`config.mk`:
```
export PLATFORM = asap7
export DESIGN_NAME = if_id_stage
export DESIGN_NICKNAME = d
export VERILOG_FILES = /design/src/rtl/if_id_stage_pkg.sv /design/src/rtl/if_id_stage_pipe_skid_buf.sv /design/src/rtl/if_id_stage.sv
export SDC_FILE = /design/constraint.sdc
export NUM_CORES = 1
export LEC_CHECK = 0
export ABC_AREA = 1
export ABC_CLOCK_PERIOD_IN_PS = 340
export BUFFER_PORTS_ARGS = -buffer_cell BUFx2_ASAP7_75t_R
export CAP_MARGIN = 40
export CORE_AREA = 1 1 15.3 15.5
export CORNER = TC
export CTS_CLUSTER_SIZE = 28
export DETAILED_ROUTE_END_ITERATION = 10
export DIE_AREA = 0 0 16.3 16.5
export PLACE_DENSITY_LB_ADDON = 0.05
export SKIP_CTS_REPAIR_TIMING = 1
export SLEW_MARGIN = 25
export SYNTH_ARGS = -nofsm -noshare
export SYNTH_HDL_FRONTEND = slang
export SYNTH_SLANG_ARGS = --single-unit
```
`constraint.sdc`:
```
# times in ps, capacitances in fF
create_clock -name clk -period 340 [get_ports clk]
set_input_delay 34 -clock clk [delete_from_list [all_inputs] [get_ports clk]]
set_output_delay 34 -clock clk [all_outputs]
set_load 0.5 [all_outputs]
```
`src/rtl/if_id_stage_pkg.sv`:
```
// Shared IF/ID pipeline definitions: default widths, the NOP bubble word, skid-buffer state encoding.
// Latency: n/a (declarations only).
// Backpressure: n/a.
package if_id_stage_pkg;

   localparam int INS_W_DEF = 32;
   localparam int PC_W_DEF  = 32;

   // MIPS "sll $0,$0,0": an all-zero word decodes as a harmless no-op.
   localparam logic [31:0] NOP_INS_DEF = 32'h0000_0000;

   // Occupancy of the two-entry skid buffer.
   typedef enum logic [1:0] {
      ST_EMPTY = 2'd0,
      ST_ONE   = 2'd1,
      ST_TWO   = 2'd2
   } skid_state_e;

endpackage

```
`src/rtl/if_id_stage_pipe_skid_buf.sv`:
```
// Generic two-entry valid/ready skid buffer; strict FIFO order, the skid entry is never overtaken.
// Latency: 1 cycle from accept to out_valid when empty.
// Backpressure: in_ready is a flop, low only while both entries are held; flush empties it.
module pipe_skid_buf
   import if_id_stage_pkg::*;
#(
   parameter int W = 64
) (
   input  logic         clk,
   input  logic         reset,
   input  logic         flush,
   input  logic         in_valid,
   output logic         in_ready,
   input  logic [W-1:0] in_data,
   output logic         out_valid,
   input  logic         out_ready,
   output logic [W-1:0] out_data
);

   skid_state_e  state_q, state_d;
   logic [W-1:0] main_q, main_d;
   logic [W-1:0] skid_q, skid_d;
   logic         rdy_q, rdy_d;
   logic         accept;
   logic         drain;

   assign in_ready  = rdy_q;
   assign out_valid = (state_q != ST_EMPTY);
   assign out_data  = main_q;
   assign accept    = in_valid && rdy_q;
   assign drain     = out_valid && out_ready;

   // Next-state and entry movement; flush overrides everything and drops the incoming word.
   always_comb begin
      state_d = state_q;
      main_d  = main_q;
      skid_d  = skid_q;
      case (state_q)
         ST_EMPTY: begin
            if (accept) begin
               state_d = ST_ONE;
               main_d  = in_data;
            end
         end
         ST_ONE: begin
            if (accept && !drain) begin
               state_d = ST_TWO;
               skid_d  = in_data;
            end else if (accept && drain) begin
               main_d  = in_data;
            end else if (drain) begin
               state_d = ST_EMPTY;
            end
         end
         ST_TWO: begin
            if (drain) begin
               state_d = ST_ONE;
               main_d  = skid_q;
            end
         end
         default: state_d = ST_EMPTY;
      endcase
      if (flush) begin
         state_d = ST_EMPTY;
      end
      // Ready is precomputed from the next state so it leaves a flop.
      rdy_d = (state_d != ST_TWO);
   end

   // State, ready flag and both payload entries.
   always_ff @(posedge clk) begin
      if (reset) begin
         state_q <= ST_EMPTY;
         rdy_q   <= 1'b1;
         main_q  <= '0;
         skid_q  <= '0;
      end else begin
         state_q <= state_d;
         rdy_q   <= rdy_d;
         main_q  <= main_d;
         skid_q  <= skid_d;
      end
   end

endmodule

```
`src/rtl/if_id_stage.sv`:
```
// IF/ID pipeline register carrying {instruction, PC+4}, NOP bubble when empty, saturating stall counter.
// Latency: 1 cycle from accept to out_valid when the stage is empty.
// Backpressure: SKID=1 two-entry buffer with registered in_ready; SKID=0 single register, in_ready = !out_valid || out_ready.
module if_id_stage
   import if_id_stage_pkg::*;
#(
   parameter int               INS_W   = INS_W_DEF,
   parameter int               PC_W    = PC_W_DEF,
   parameter logic [INS_W-1:0] NOP_INS = INS_W'(NOP_INS_DEF),
   parameter bit               SKID    = 1'b1,
   parameter int               CNT_W   = 16
) (
   input  logic             clk,
   input  logic             reset,
   input  logic             flush,
   input  logic             in_valid,
   output logic             in_ready,
   input  logic [INS_W-1:0] ins_in,
   input  logic [PC_W-1:0]  pc_plus4_in,
   output logic             out_valid,
   input  logic             out_ready,
   output logic [INS_W-1:0] ins_out,
   output logic [PC_W-1:0]  pc_plus4_out,
   output logic [CNT_W-1:0] stall_cnt
);

   localparam int PW = INS_W + PC_W;

   logic          held_vld;
   logic [PW-1:0] held_dat;
   logic [PW-1:0] in_dat;

   assign in_dat = {ins_in, pc_plus4_in};

   if (SKID) begin : g_skid
      pipe_skid_buf #(
         .W (PW)
      ) u_skid (
         .clk       (clk),
         .reset     (reset),
         .flush     (flush),
         .in_valid  (in_valid),
         .in_ready  (in_ready),
         .in_data   (in_dat),
         .out_valid (held_vld),
         .out_ready (out_ready),
         .out_data  (held_dat)
      );
   end else begin : g_single
      logic          vld_q, vld_d;
      logic [PW-1:0] dat_q, dat_d;
      logic          accept;
      logic          drain;

      assign in_ready = !vld_q || out_ready;
      assign accept   = in_valid && in_ready;
      assign drain    = vld_q && out_ready;
      assign held_vld = vld_q;
      assign held_dat = dat_q;

      // Load on accept, otherwise empty on drain; flush wins over a same-cycle accept.
      always_comb begin
         vld_d = vld_q;
         dat_d = dat_q;
         if (flush) begin
            vld_d = 1'b0;
         end else if (accept) begin
            vld_d = 1'b1;
            dat_d = in_dat;
         end else if (drain) begin
            vld_d = 1'b0;
         end
      end

      // Single holding register.
      always_ff @(posedge clk) begin
         if (reset) begin
            vld_q <= 1'b0;
            dat_q <= '0;
         end else begin
            vld_q <= vld_d;
            dat_q <= dat_d;
         end
      end
   end

   assign out_valid    = held_vld;
   assign ins_out      = held_vld ? held_dat[PW-1:PC_W] : NOP_INS;
   assign pc_plus4_out = held_vld ? held_dat[PC_W-1:0]  : '0;

   logic [CNT_W-1:0] stall_cnt_q, stall_cnt_d;

   assign stall_cnt = stall_cnt_q;

   // Count stalled cycles, sticking at all-ones; flush deliberately leaves it alone.
   always_comb begin
      stall_cnt_d = stall_cnt_q;
      if (held_vld && !out_ready && (stall_cnt_q != {CNT_W{1'b1}})) begin
         stall_cnt_d = stall_cnt_q + CNT_W'(1);
      end
   end

   // Stall counter register, cleared only by reset.
   always_ff @(posedge clk) begin
      if (reset) begin
         stall_cnt_q <= '0;
      end else begin
         stall_cnt_q <= stall_cnt_d;
      end
   end

endmodule
```
==> metrics.yaml, run 1 <==
run_status:
  status: "finished, final reports clean"
layout:
  final_cell_mix: "282 x BUFx2, 147 x DFFHQNx1, 144 x AOI21x1, 130 x OA21x2, 91 x INVx1"
  fillers: 1100
  diodes: 0
  final_common_cell: "BUFx2"
  final_area_sq_um: 136
  fin_nets: 1179
  final_util: 0.668
  syn_to_final_growth_pct: 23.3
  layout-drive-gt1-share: 0.423
grt:
  overflow: 0
  grt_pass1_vias: 7142
  grt_usage: 0.0930
  grt_first_pass_wirelength_mm: 3.27
  grt_max_degree: 83
floorplanning:
  num_rows: 53
  fp.dieArea_sq_um: 269
  io_pins: 151
  die_y_microns: 16.5
  core_area_sq_um: 204
  start_util: 0.542
  chipWidth_microns: 16.3
logic_synthesis:
  synth_seq_cells: 147
  yosysWarnings: 1
  netlist_area_sq_um: 110
  synth_cells: 862
  synth_cell_types: 23
  ys_seq_area_frac: 0.388
  avgSynthCellArea_sq_um: 0.128
  synth_nets: 931
worst_setup_path:
  crit_path_end_kind: "primary output"
  critPathLaunchType: "flop"
  crit_required_ps: 306
  cp_data_arrival_time_ps: 290
  cp_max_fo: 65
  path_cells: "AND2x4 > BUFx10 > NOR2x1 > BUFx2"
  criticalPathCategory: "flop to primary output"
  cp_slowest_stage_delay_ps: 65
  slowest_stage: "DFFHQNx1"
power_and_ir_drop:
  pwr-share-clk: 0.390
  total_power_mw: 1.22
  power_frac_seq: 0.459
  swShare: 0.266
  p_sw_mw: 0.326
  peakVddDrop_mv: 4.70
  p_int_mw: 0.897
  p_leak_nw: 120
  p_per_area_mw_per_mm2: 8980
  power_frac_comb: 0.151
place:
  io_buffers: 150
  hpwl_mm: 1.41
  gp_congestion: 0.526
  place_ws_ps: 47.1
  place_area_sq_um: 122
clock_tree:
  cts_tree: "done"
  clk_pin_slew_worst_paths_ps: 15
  cts_made_buffers: 17
  clkLatencyLatePin_ps: 84
  htree_levels: 4
  clock_path_buffers: 2
  root_buffer: "BUFx4"
  cts.sinks: 147
timing:
  whs_ps: 7.02
  timing.fmax_mhz: 3090
  setup_viol: 0
  min_period_over_period: 0.953
  rsz0062_at_grt: "no"
  finalWorstSetupSlack_ps: 16.0
  skew_ps: 5.59
  maxSlewViolCount: 0
  tightest_slew_ps: 168
  finalHoldViolCount: 0
  fin_crit_ps: 324
  slew_headroom: 0.475
run:
  cap_violations: 0
routing:
  wl_per_cell_microns: 1.73
  drtAntennaViolNets: 0
  first_pass_iters: 3
  drt_wl_total_mm: 2.12
  first_iter_violations: 100
  drc: 0
  via_per_inst: 6.43
  vias: 7896
hold_path:
  hold_path_class: "input port to flop"
[through the flow]
step	instances	setup TNS [ps]
2_1_floorplan	862	0
3_3_place_gp	1066	0
3_5_place_dp	1066	0
4_1_cts	1097	-3.95
5_1_grt	1228	0
6_report	1228	0
[layout make-up]
type                       count  area, sq um  share of cell area
multi-input combinational    554         58.0               0.426
clock inverter                10        0.889             0.00653
sequential                   147         42.9               0.315
clock buffer                  21         4.16              0.0305
inverter                      95         4.27              0.0314
timing repair buffer         295         22.9               0.169
tap                          106         3.09              0.0227
[synthesized netlist by cell type]
library cell,instances,area (sq um)
OA21x2,130,13.3
BUFx4,11,1.12
AND2x2,4,0.350
NOR2x2,3,0.437
INVx2,2,0.117
NOR3x1,4,0.642
OR4x1,1,0.102
INVx1,93,4.07
DFFHQNx1,147,42.9
AOI21x1,144,16.8
NAND2x2,1,0.146
BUFx2,36,2.62
AO21x1,3,0.262
XOR2x2,6,0.962
OAI21x1,73,8.51
NOR2x1,88,7.70
AND3x1,4,0.350
AND2x4,1,0.146
NAND2x1,87,7.61
NAND3x1,3,0.481
AND4x1,2,0.204
BUFx6f,1,0.146
BUFx3,18,1.57
[cells by family (layout without fill, tap and decap cells)]
kind of cell              count (synthesis)  in the layout  synth area share
AOI/OAI and AO/OA                       350            350             0.352
xor gates and xnor gates                  6              6           0.00871
buffers and inverters                   161            421            0.0874
DFF                                     147            147             0.388
and+or+nand+nor                         198            198             0.164
[sequential cells by signal, summed over array words and instances (netlist names)]
| register | count |
|---|---|
| g_skid.u_skid.out_data | 64 |
| g_skid.u_skid.skid_q | 64 |
| g_skid.u_skid.in_ready | 1 |
| g_skid.u_skid.state_q | 2 |
| stall_cnt | 16 |
[final timing paths]
| kind | start | endpoint | cells past startpoint | slack, ps |
|---|---|---|---|---|
| setup / recovery | g_skid.u_skid.state_q[1] | ins_out[4] | 4 | 16 |
| hold / removal | out_ready | g_skid.u_skid.state_q[1] | 4 | 7 |
| setup reg to reg | g_skid.u_skid.state_q[1] | g_skid.u_skid.out_data[42] | 7 | 21 |
| hold reg to reg | stall_cnt[15] | stall_cnt[15] | 1 | 60 |
[routing by layer]
layer,track usage,wire length [microns],share of wire,up-vias
M7,0,0,0,-
M4,0.0383,191,0.090,92
M5,0.0297,85,0.040,0
M3,0.189,1060,0.50,345
M6,0,0,0,0
M1,-,-,-,3298
M2,0.198,790,0.37,4161
[worst max-delay path: cells and delay by family (launching register included)]
kind / cells / cell delay, ps
buffers and inverters: 2 / 69
AND/OR/NAND/NOR: 2 / 52
flip-flops: 1 / 65
[power groups by stage]
stage | clock network (mW) | logic, mW | registers (mW)
detailed placement | 0 | 0.159 | 0.578
global placement | 0 | 0.157 | 0.577
finish | 0.477 | 0.184 | 0.561
global route | 0.498 | 0.194 | 0.562
CTS | 0.482 | 0.159 | 0.562
floorplan | 0 | 0.127 | 0.576
No activity file was read; power rests on OpenSTA's default activity.
==> run 2, diff against run 1 <==
--- a/config.mk
+++ b/config.mk
@@ -6,9 +6,8 @@
 export NUM_CORES = 1
 export LEC_CHECK = 0
 export ABC_AREA = 1
-export ABC_CLOCK_PERIOD_IN_PS = 340
+export ABC_CLOCK_PERIOD_IN_PS = 310
 export BUFFER_PORTS_ARGS = -buffer_cell BUFx2_ASAP7_75t_R
-export CAP_MARGIN = 40
 export CORE_AREA = 1 1 15.3 15.5
 export CORNER = TC
 export CTS_CLUSTER_SIZE = 28
==> constraint.sdc (replaced) <==
# times in ps, capacitances in fF
create_clock -name clk -period 310 [get_ports clk]
set_input_delay 31 -clock clk [delete_from_list [all_inputs] [get_ports clk]]
set_output_delay 31 -clock clk [all_outputs]
set_load 0.5 [all_outputs]
==> run 2 against run 1 <==
Compared with the run above:
- the run now ends with negative setup slack unresolved
- sequential cell count did not move
- register-to-register slack worse by 62 ps
- cell count up 0.73%
- clock-buffer cell count rose by 3
- clock skew decreased by 0.29 ps
- critical endpoint is now g_skid.u_skid.out_data[13]
- clock power rose by 21%
- sequential power rose by 9.8%
==> metrics.yaml, run 2 (synthesis results as in run 1) <==
run_status:
  status: "finished, violations left"  # was finished, final reports clean
  violations: "negative setup slack"
worst_setup_path:
  cp_data_arrival_time_ps: 414  # was 290 ps
  crit_required_ps: 374  # was 306 ps
  criticalPathCategory: "flop to flop"  # was flop to primary output
  r2r_cells: 7  # unchanged
  r2r_slack_ps: -41  # was 21 ps
  critPathLaunchType: "flop"  # unchanged
  cp_max_fo: 90  # was 65
  crit_path_end_kind: "flop"  # was primary output
  r2r-end: "g_skid.u_skid.out_data[13]"  # was g_skid.u_skid.out_data[42]
  reg2reg_from: "g_skid.u_skid.state_q[1]"  # unchanged
floorplanning:
  start_util: 0.542  # unchanged
  core_area_sq_um: 204  # unchanged
  chipWidth_microns: 16.3  # unchanged
  fp.dieArea_sq_um: 269  # unchanged
  io_pins: 151  # unchanged
  num_rows: 53  # unchanged
  die_y_microns: 16.5  # unchanged
place:
  io_buffers: 150  # unchanged
  hpwl_mm: 1.45  # was 1.41 mm
  dpl.cell_count: 1067  # was 1,066
  gp_congestion: 0.537  # was 0.526
  place_area_sq_um: 121  # was 122 sq um
routing:
  wl_per_cell_microns: 1.79  # was 1.73 microns
  first_iter_violations: 72  # was 100
  drtAntennaViolNets: 0  # unchanged
  drt_wl_total_mm: 2.22  # was 2.12 mm
  drc: 0  # unchanged
  first_pass_iters: 4  # was 3
  via_per_inst: 6.54  # was 6.43
  vias: 8085  # was 7,896
layout:
  layout-drive-gt1-share: 0.431  # was 0.423
  syn_to_final_growth_pct: 24.9  # was 23.3%
  fin_nets: 1187  # was 1,179
  diodes: 0  # unchanged
  final_common_cell: "BUFx2"  # unchanged
  final_cell_mix: "286 x BUFx2, 147 x DFFHQNx1, 144 x AOI21x1, 130 x OA21x2, 91 x INVx1"  # was 282 x BUFx2, 147 x DFFHQNx1, 144 x AOI21x1, 130 x OA21x2, 91 x INVx1
  final_area_sq_um: 138  # was 136 sq um
  fin_cells: 1237  # was 1,228
power_and_ir_drop:
  p_per_area_mw_per_mm2: 10100  # was 8980 mW/mm^2
  peakVddDrop_mv: 4.26  # was 4.70 mV
  total_power_mw: 1.40  # was 1.22 mW
  p_leak_nw: 122  # was 120 nW
clock_tree:
  clock_path_buffers: 2  # unchanged
  cts_tree: "done"  # unchanged
  cts.sinks: 147  # unchanged
  root_buffer: "BUFx4"  # unchanged
  clkLatencyLatePin_ps: 85  # was 84 ps
  clk_pin_slew_worst_paths_ps: 15  # about the same
  cts_made_buffers: 17  # unchanged
  htree_levels: 4  # unchanged
grt:
  grt.busiest_layer: "M2"  # unchanged
  grt_use_m2: 0.200  # was 0.198
  grt_max_degree: 91  # was 83
  grt_first_pass_wirelength_mm: 3.34  # was 3.27 mm
  grt_usage: 0.0960  # was 0.0930
  overflow: 0  # unchanged
  grt.m4_usage: 0.0387  # was 0.0383
  grtUsagem3: 0.196  # was 0.189
  grt_pass1_vias: 7293  # was 7,142
run:
  cap_violations: 0  # unchanged
timing:
  finalWorstSetupSlack_ps: -40.8  # was 16.0 ps
  skew_ps: 5.30  # was 5.59 ps
  maxSlewViolCount: 0  # unchanged
  whs_ps: 3.30  # was 7.02 ps
  slew_headroom: 0.282  # was 0.475
  setup_viol: 27  # was 0
  timing.fmax_mhz: 2850
  finalHoldViolCount: 0  # unchanged
  fin_crit_ps: 351
  min_period_over_period: 1.13
  rsz0062_at_grt: "yes"  # was no
  tightest_slew_ps: 230  # was 168 ps
hold_path:
  holdPathStages: 5  # was 4
  hold_path_class: "input port to flop"  # unchanged
  hold_end: "g_skid.u_skid.out_data[9]"  # was g_skid.u_skid.state_q[1]
  worstHoldStart: "reset"  # was out_ready
run 2: cell types whose count changed in the layout (fill, tap and decap cells not counted), sizes merged:
cell / delta
CKINVDC: +1
INV: -3
BUF: +11
run 2: where the power goes:
part	internal, mW	leakage (nW)	switching [mW]
registers	0.596	32.8	0.0197
logic	0.0973	81.5	0.109
clock network	0.343	8.20	0.232
total	1.04	122	0.361
run 2: worst max path at each step:
stage                             startpoint                         end  depth (start not counted)
floorplan                       stall_cnt[4]                stall_cnt[0]                          7
global placement    g_skid.u_skid.state_q[1]  g_skid.u_skid.out_data[41]                          7
detailed placement  g_skid.u_skid.state_q[1]  g_skid.u_skid.out_data[33]                          7
CTS                 g_skid.u_skid.state_q[1]             pc_plus4_out[4]                          4
global route        g_skid.u_skid.state_q[1]  g_skid.u_skid.out_data[25]                          7
finish              g_skid.u_skid.state_q[1]  g_skid.u_skid.out_data[13]                          7
run 2: through the flow:
| step | setup TNS [ps] | worst slack [ps] | util |
|---|---|---|---|
| detailed placement | 0 | 13.1 | 0.595 |
| global route | -830 | -42.3 | 0.676 |
| CTS | -1649 | -32.2 | 0.623 |
| global placement | 0 | 22.2 | 0.595 |
| finish | -717 | -40.8 | 0.676 |
| floorplan | 0 | 43.7 | - |
run 2: worst max-delay path: stages, from the launching register on:
cell	delay (ps)
DFFHQNx1	65
AND2x4	32
NOR2x2	21
INVx3	19
AND3x2	38
BUFx24	32
OAI21x1	29
AOI21x1	19
run 2: layout make-up:
cell class | instances | area (sq um)
inverters | 95 | 4.29
flip-flops and latches | 147 | 42.9
clock inverters | 8 | 0.889
clock buffers | 24 | 4.96
well taps | 106 | 3.09
repair buffers | 303 | 23.8
fillers | 1113 | 66.0
multi-input cells | 554 | 58.2
run 2: routing by layer:
layer / part of all wire / routed length (microns)
M3: 0.51 / 1120
M2: 0.38 / 836
M4: 0.080 / 177
M5: 0.037 / 82
M6: 0 / 0
M7: 0 / 0
==> run 3, diff against run 2 <==
--- a/config.mk
+++ b/config.mk
@@ -5,16 +5,15 @@
 export SDC_FILE = /design/constraint.sdc
 export NUM_CORES = 1
 export LEC_CHECK = 0
-export ABC_AREA = 1
 export ABC_CLOCK_PERIOD_IN_PS = 310
 export BUFFER_PORTS_ARGS = -buffer_cell BUFx2_ASAP7_75t_R
-export CORE_AREA = 1 1 15.3 15.5
+export CAP_MARGIN = 5
+export CORE_AREA = 1 1 15.6 15.8
 export CORNER = TC
 export CTS_CLUSTER_SIZE = 28
 export DETAILED_ROUTE_END_ITERATION = 10
-export DIE_AREA = 0 0 16.3 16.5
+export DIE_AREA = 0 0 16.6 16.8
 export PLACE_DENSITY_LB_ADDON = 0.05
-export SKIP_CTS_REPAIR_TIMING = 1
 export SLEW_MARGIN = 25
 export SYNTH_ARGS = -nofsm -noshare
 export SYNTH_HDL_FRONTEND = slang
==> run 3 against run 2 <==
Compared with the run above:
- the flow still finishes with violations (negative setup slack)
- first-iteration DRC count grew to 3.8 times the previous value
- clock power is 4.5% higher
- combinational power is 9% lower
- hold slack better by 1.6 ps
- critical path depth is 1 lower
- utilization is 0.34 points lower
- power is 0.16% lower
- setup slack better by 36 ps
- cell area is 3.3% higher
- non-clock buffer count is 10 higher
- critical path type unchanged
- largest cell class unchanged
- largest power group unchanged
==> metrics.yaml, run 3 <==
run:
  cap_violations: 0  # unchanged
logic_synthesis:
  yosys-top-cells-area: "DFFHQNx1 37%, OAI22x1 8.2%, OA211x2 6.9%"  # was DFFHQNx1 39%, AOI21x1 15%, OA21x2 12%
  synth_top_area_cell: "DFFHQNx1"  # unchanged
  synth_top_area_frac: 0.375  # was 0.388
  avgSynthCellArea_sq_um: 0.125  # was 0.128 sq um
  ys_seq_area_frac: 0.375  # was 0.388
  synth_cells: 917  # was 862
  yosysWarnings: 1  # unchanged
  netlist_area_sq_um: 114  # was 110 sq um
  synth_most_common_cell: "DFFHQNx1"  # unchanged
  synth_nets: 986  # was 931
  synth_seq_cells: 147  # unchanged
  yosys-top-cells-count: "147 x DFFHQNx1, 94 x BUFx2, 91 x INVx1, 72 x AND3x1"  # was 147 x DFFHQNx1, 144 x AOI21x1, 130 x OA21x2, 93 x INVx1, 88 x NOR2x1
  synth_cell_types: 22  # was 23
  ys.flop_type: "DFFHQNx1"  # unchanged
  async_flop_share: 0  # unchanged
routing:
  vias: 9166  # was 8,085
  wl_m3_mm: 1.25  # was 1.12 mm
  first_iter_violations: 273  # was 72
  dr_wl_m4_microns: 217  # was 177 microns
  first_pass_iters: 4  # unchanged
  wl_per_cell_microns: 1.98  # was 1.79 microns
  drt_wl_total_mm: 2.53  # was 2.22 mm
  wl_m2_microns: 969  # was 836 microns
  via_per_inst: 7.18  # was 6.54
  drtAntennaViolNets: 0  # unchanged
  drc: 0  # unchanged
clock_tree:
  cts_made_buffers: 17  # unchanged
  cts_tree: "done"  # unchanged
  clock_path_buffers: 2  # unchanged
  cts.sinks: 147  # unchanged
  clk_pin_slew_worst_paths_ps: 16  # was 15 ps
  root_buffer: "BUFx4"  # unchanged
  htree_levels: 4  # unchanged
  clkLatencyLatePin_ps: 85  # about the same
timing:
  setup_viol: 16  # was 27
  maxSlewViolCount: 0  # unchanged
  finalHoldViolCount: 0  # unchanged
  skew_ps: 5.56  # was 5.30 ps
  tightest_slew_ps: 187  # was 230 ps
  rsz0062_at_grt: "yes"  # unchanged
  fin_crit_ps: 315  # was 351 ps
  slew_headroom: 0.414  # was 0.282
  finalWorstSetupSlack_ps: -4.70  # was -40.8 ps
  timing.fmax_mhz: 3180  # was 2850 MHz
  min_period_over_period: 1.02  # was 1.13
  finalSetupTns_ps: -44.8  # was -717 ps
worst_setup_path:
  cp_data_arrival_time_ps: 378  # was 414 ps
  critPathLaunchType: "flop"  # unchanged
  criticalPathCategory: "flop to flop"  # unchanged
  cp_max_fo: 63  # was 90
  crit_path_end_kind: "flop"  # unchanged
  crit_required_ps: 374  # about the same
power_and_ir_drop:
  total_power_mw: 1.40  # about the same
  p_per_area_mw_per_mm2: 9790  # was 10,100 mW/mm^2
  p_leak_nw: 135  # was 122 nW
  peakVddDrop_mv: 4.34  # was 4.26 mV
grt:
  overflow: 0  # unchanged
  grt_first_pass_wirelength_mm: 4.04  # was 3.34 mm
  grt_max_degree: 77  # was 91
  grt_usage: 0.109  # was 0.0960
  grt_pass1_vias: 8494  # was 7,293
run_status:
  violations: "negative setup slack"  # unchanged
  status: "finished, violations left"  # unchanged
hold_path:
  hold_path_class: "input port to flop"  # unchanged
floorplanning:
  chipWidth_microns: 16.6  # was 16.3 microns
  die_y_microns: 16.8  # was 16.5 microns
  fp.dieArea_sq_um: 279  # was 269 sq um
  start_util: 0.540  # was 0.542
  io_pins: 151  # unchanged
  num_rows: 54  # was 53
  core_area_sq_um: 212  # was 204 sq um
layout:
  final_cell_mix: "279 x BUFx2, 145 x DFFHQNx1, 88 x INVx1, 71 x OR3x1, 71 x AND3x1"  # was 286 x BUFx2, 147 x DFFHQNx1, 144 x AOI21x1, 130 x OA21x2, 91 x INVx1
  fin_nets: 1224  # was 1,187
  syn_to_final_growth_pct: 24.7  # was 24.9%
  final_util: 0.673  # was 0.676
  fin_cells: 1276  # was 1,237
  diodes: 0  # unchanged
  layout-drive-gt1-share: 0.427  # was 0.431
  final_common_cell: "BUFx2"  # unchanged
place:
  dpl.cell_count: 1103  # was 1,067
  io_buffers: 150  # unchanged
  gp_congestion: 0.548  # was 0.537
  place_ws_ps: 22.6  # was 13.1 ps
  hpwl_mm: 1.46  # was 1.45 mm
run 3: changes by cell type in the layout (fill, tap and decap cells not counted), sizes merged, moves of 6 or more:
cell	before	now
OR3	0	71
AND3	4	72
OR4	1	13
XOR2	6	0
OA21	130	68
OA211	0	68
AOI21	144	66
OAI21	73	3
OAI22	0	64
NAND2	88	66
BUF	327	338
NOR2	91	71
run 3: layout make-up:
type                       count  area [sq um]
clock inverter                 7         0.612
multi-input combinational    585          61.2
tap                          108          3.15
inverter                      91          4.02
clock buffer                  25          5.35
sequential                   147          42.9
fill                        1168          69.2
timing repair buffer         313          25.3
run 3: cell families after synthesis:
group | share of synthesized area
AOI/OAI and AO/OA | 0.292
buffers and inverters | 0.0947
and+or+nand+nor | 0.238
DFF | 0.375
run 3: final timing paths:
path	from	endpoint	slack, ps	cells after the start
hold reg to reg	stall_cnt[15]	stall_cnt[15]	57	1
setup reg to reg	g_skid.u_skid.state_q[0]	g_skid.u_skid.out_data[11]	-5	6
setup / recovery	g_skid.u_skid.state_q[0]	g_skid.u_skid.out_data[11]	-5	6
hold / removal	out_ready	stall_cnt[3]	5	4
run 3: through the flow:
stage	cell area (sq um)	hold slack [ps]
2_1_floorplan	114	42.6
3_3_place_gp	124	57.3
3_5_place_dp	124	57.1
4_1_cts	141	1.01
5_1_grt	143	0.859
6_report	143	4.90
run 3: what timing repair did:
action,in CTS,in global routing
pin swaps,0,4
hold buffers,134,1
resized for setup,13,24
gates cloned,2,1
setup buffers,3,0
hold endpoints to repair,131,1
endpoints found under the setup margin,65,147
run 3: critical path: stages (launching register included):
cell      delay (ps)
DFFHQNx2          70
BUFx3             30
OR2x2             29
AND4x1            27
BUFx8             44
OR3x1             48
AOI21x1           12
run 3: power breakdown:
group | total (mW) | leakage [nW] | internal, mW | switching [mW]
sequential | 0.607 | 32.7 | 0.590 | 0.0161
combinational | 0.187 | 93.9 | 0.0939 | 0.0929
clock | 0.602 | 8.75 | 0.369 | 0.233
run 3: layer usage:
metal	part of all wire	GRT usage	vias up
M7	0	0	-
M6	0	0	0
M5	0.037	0.0346	0
M4	0.086	0.0277	108
M3	0.49	0.218	519
M2	0.38	0.252	4884
M1	-	-	3655
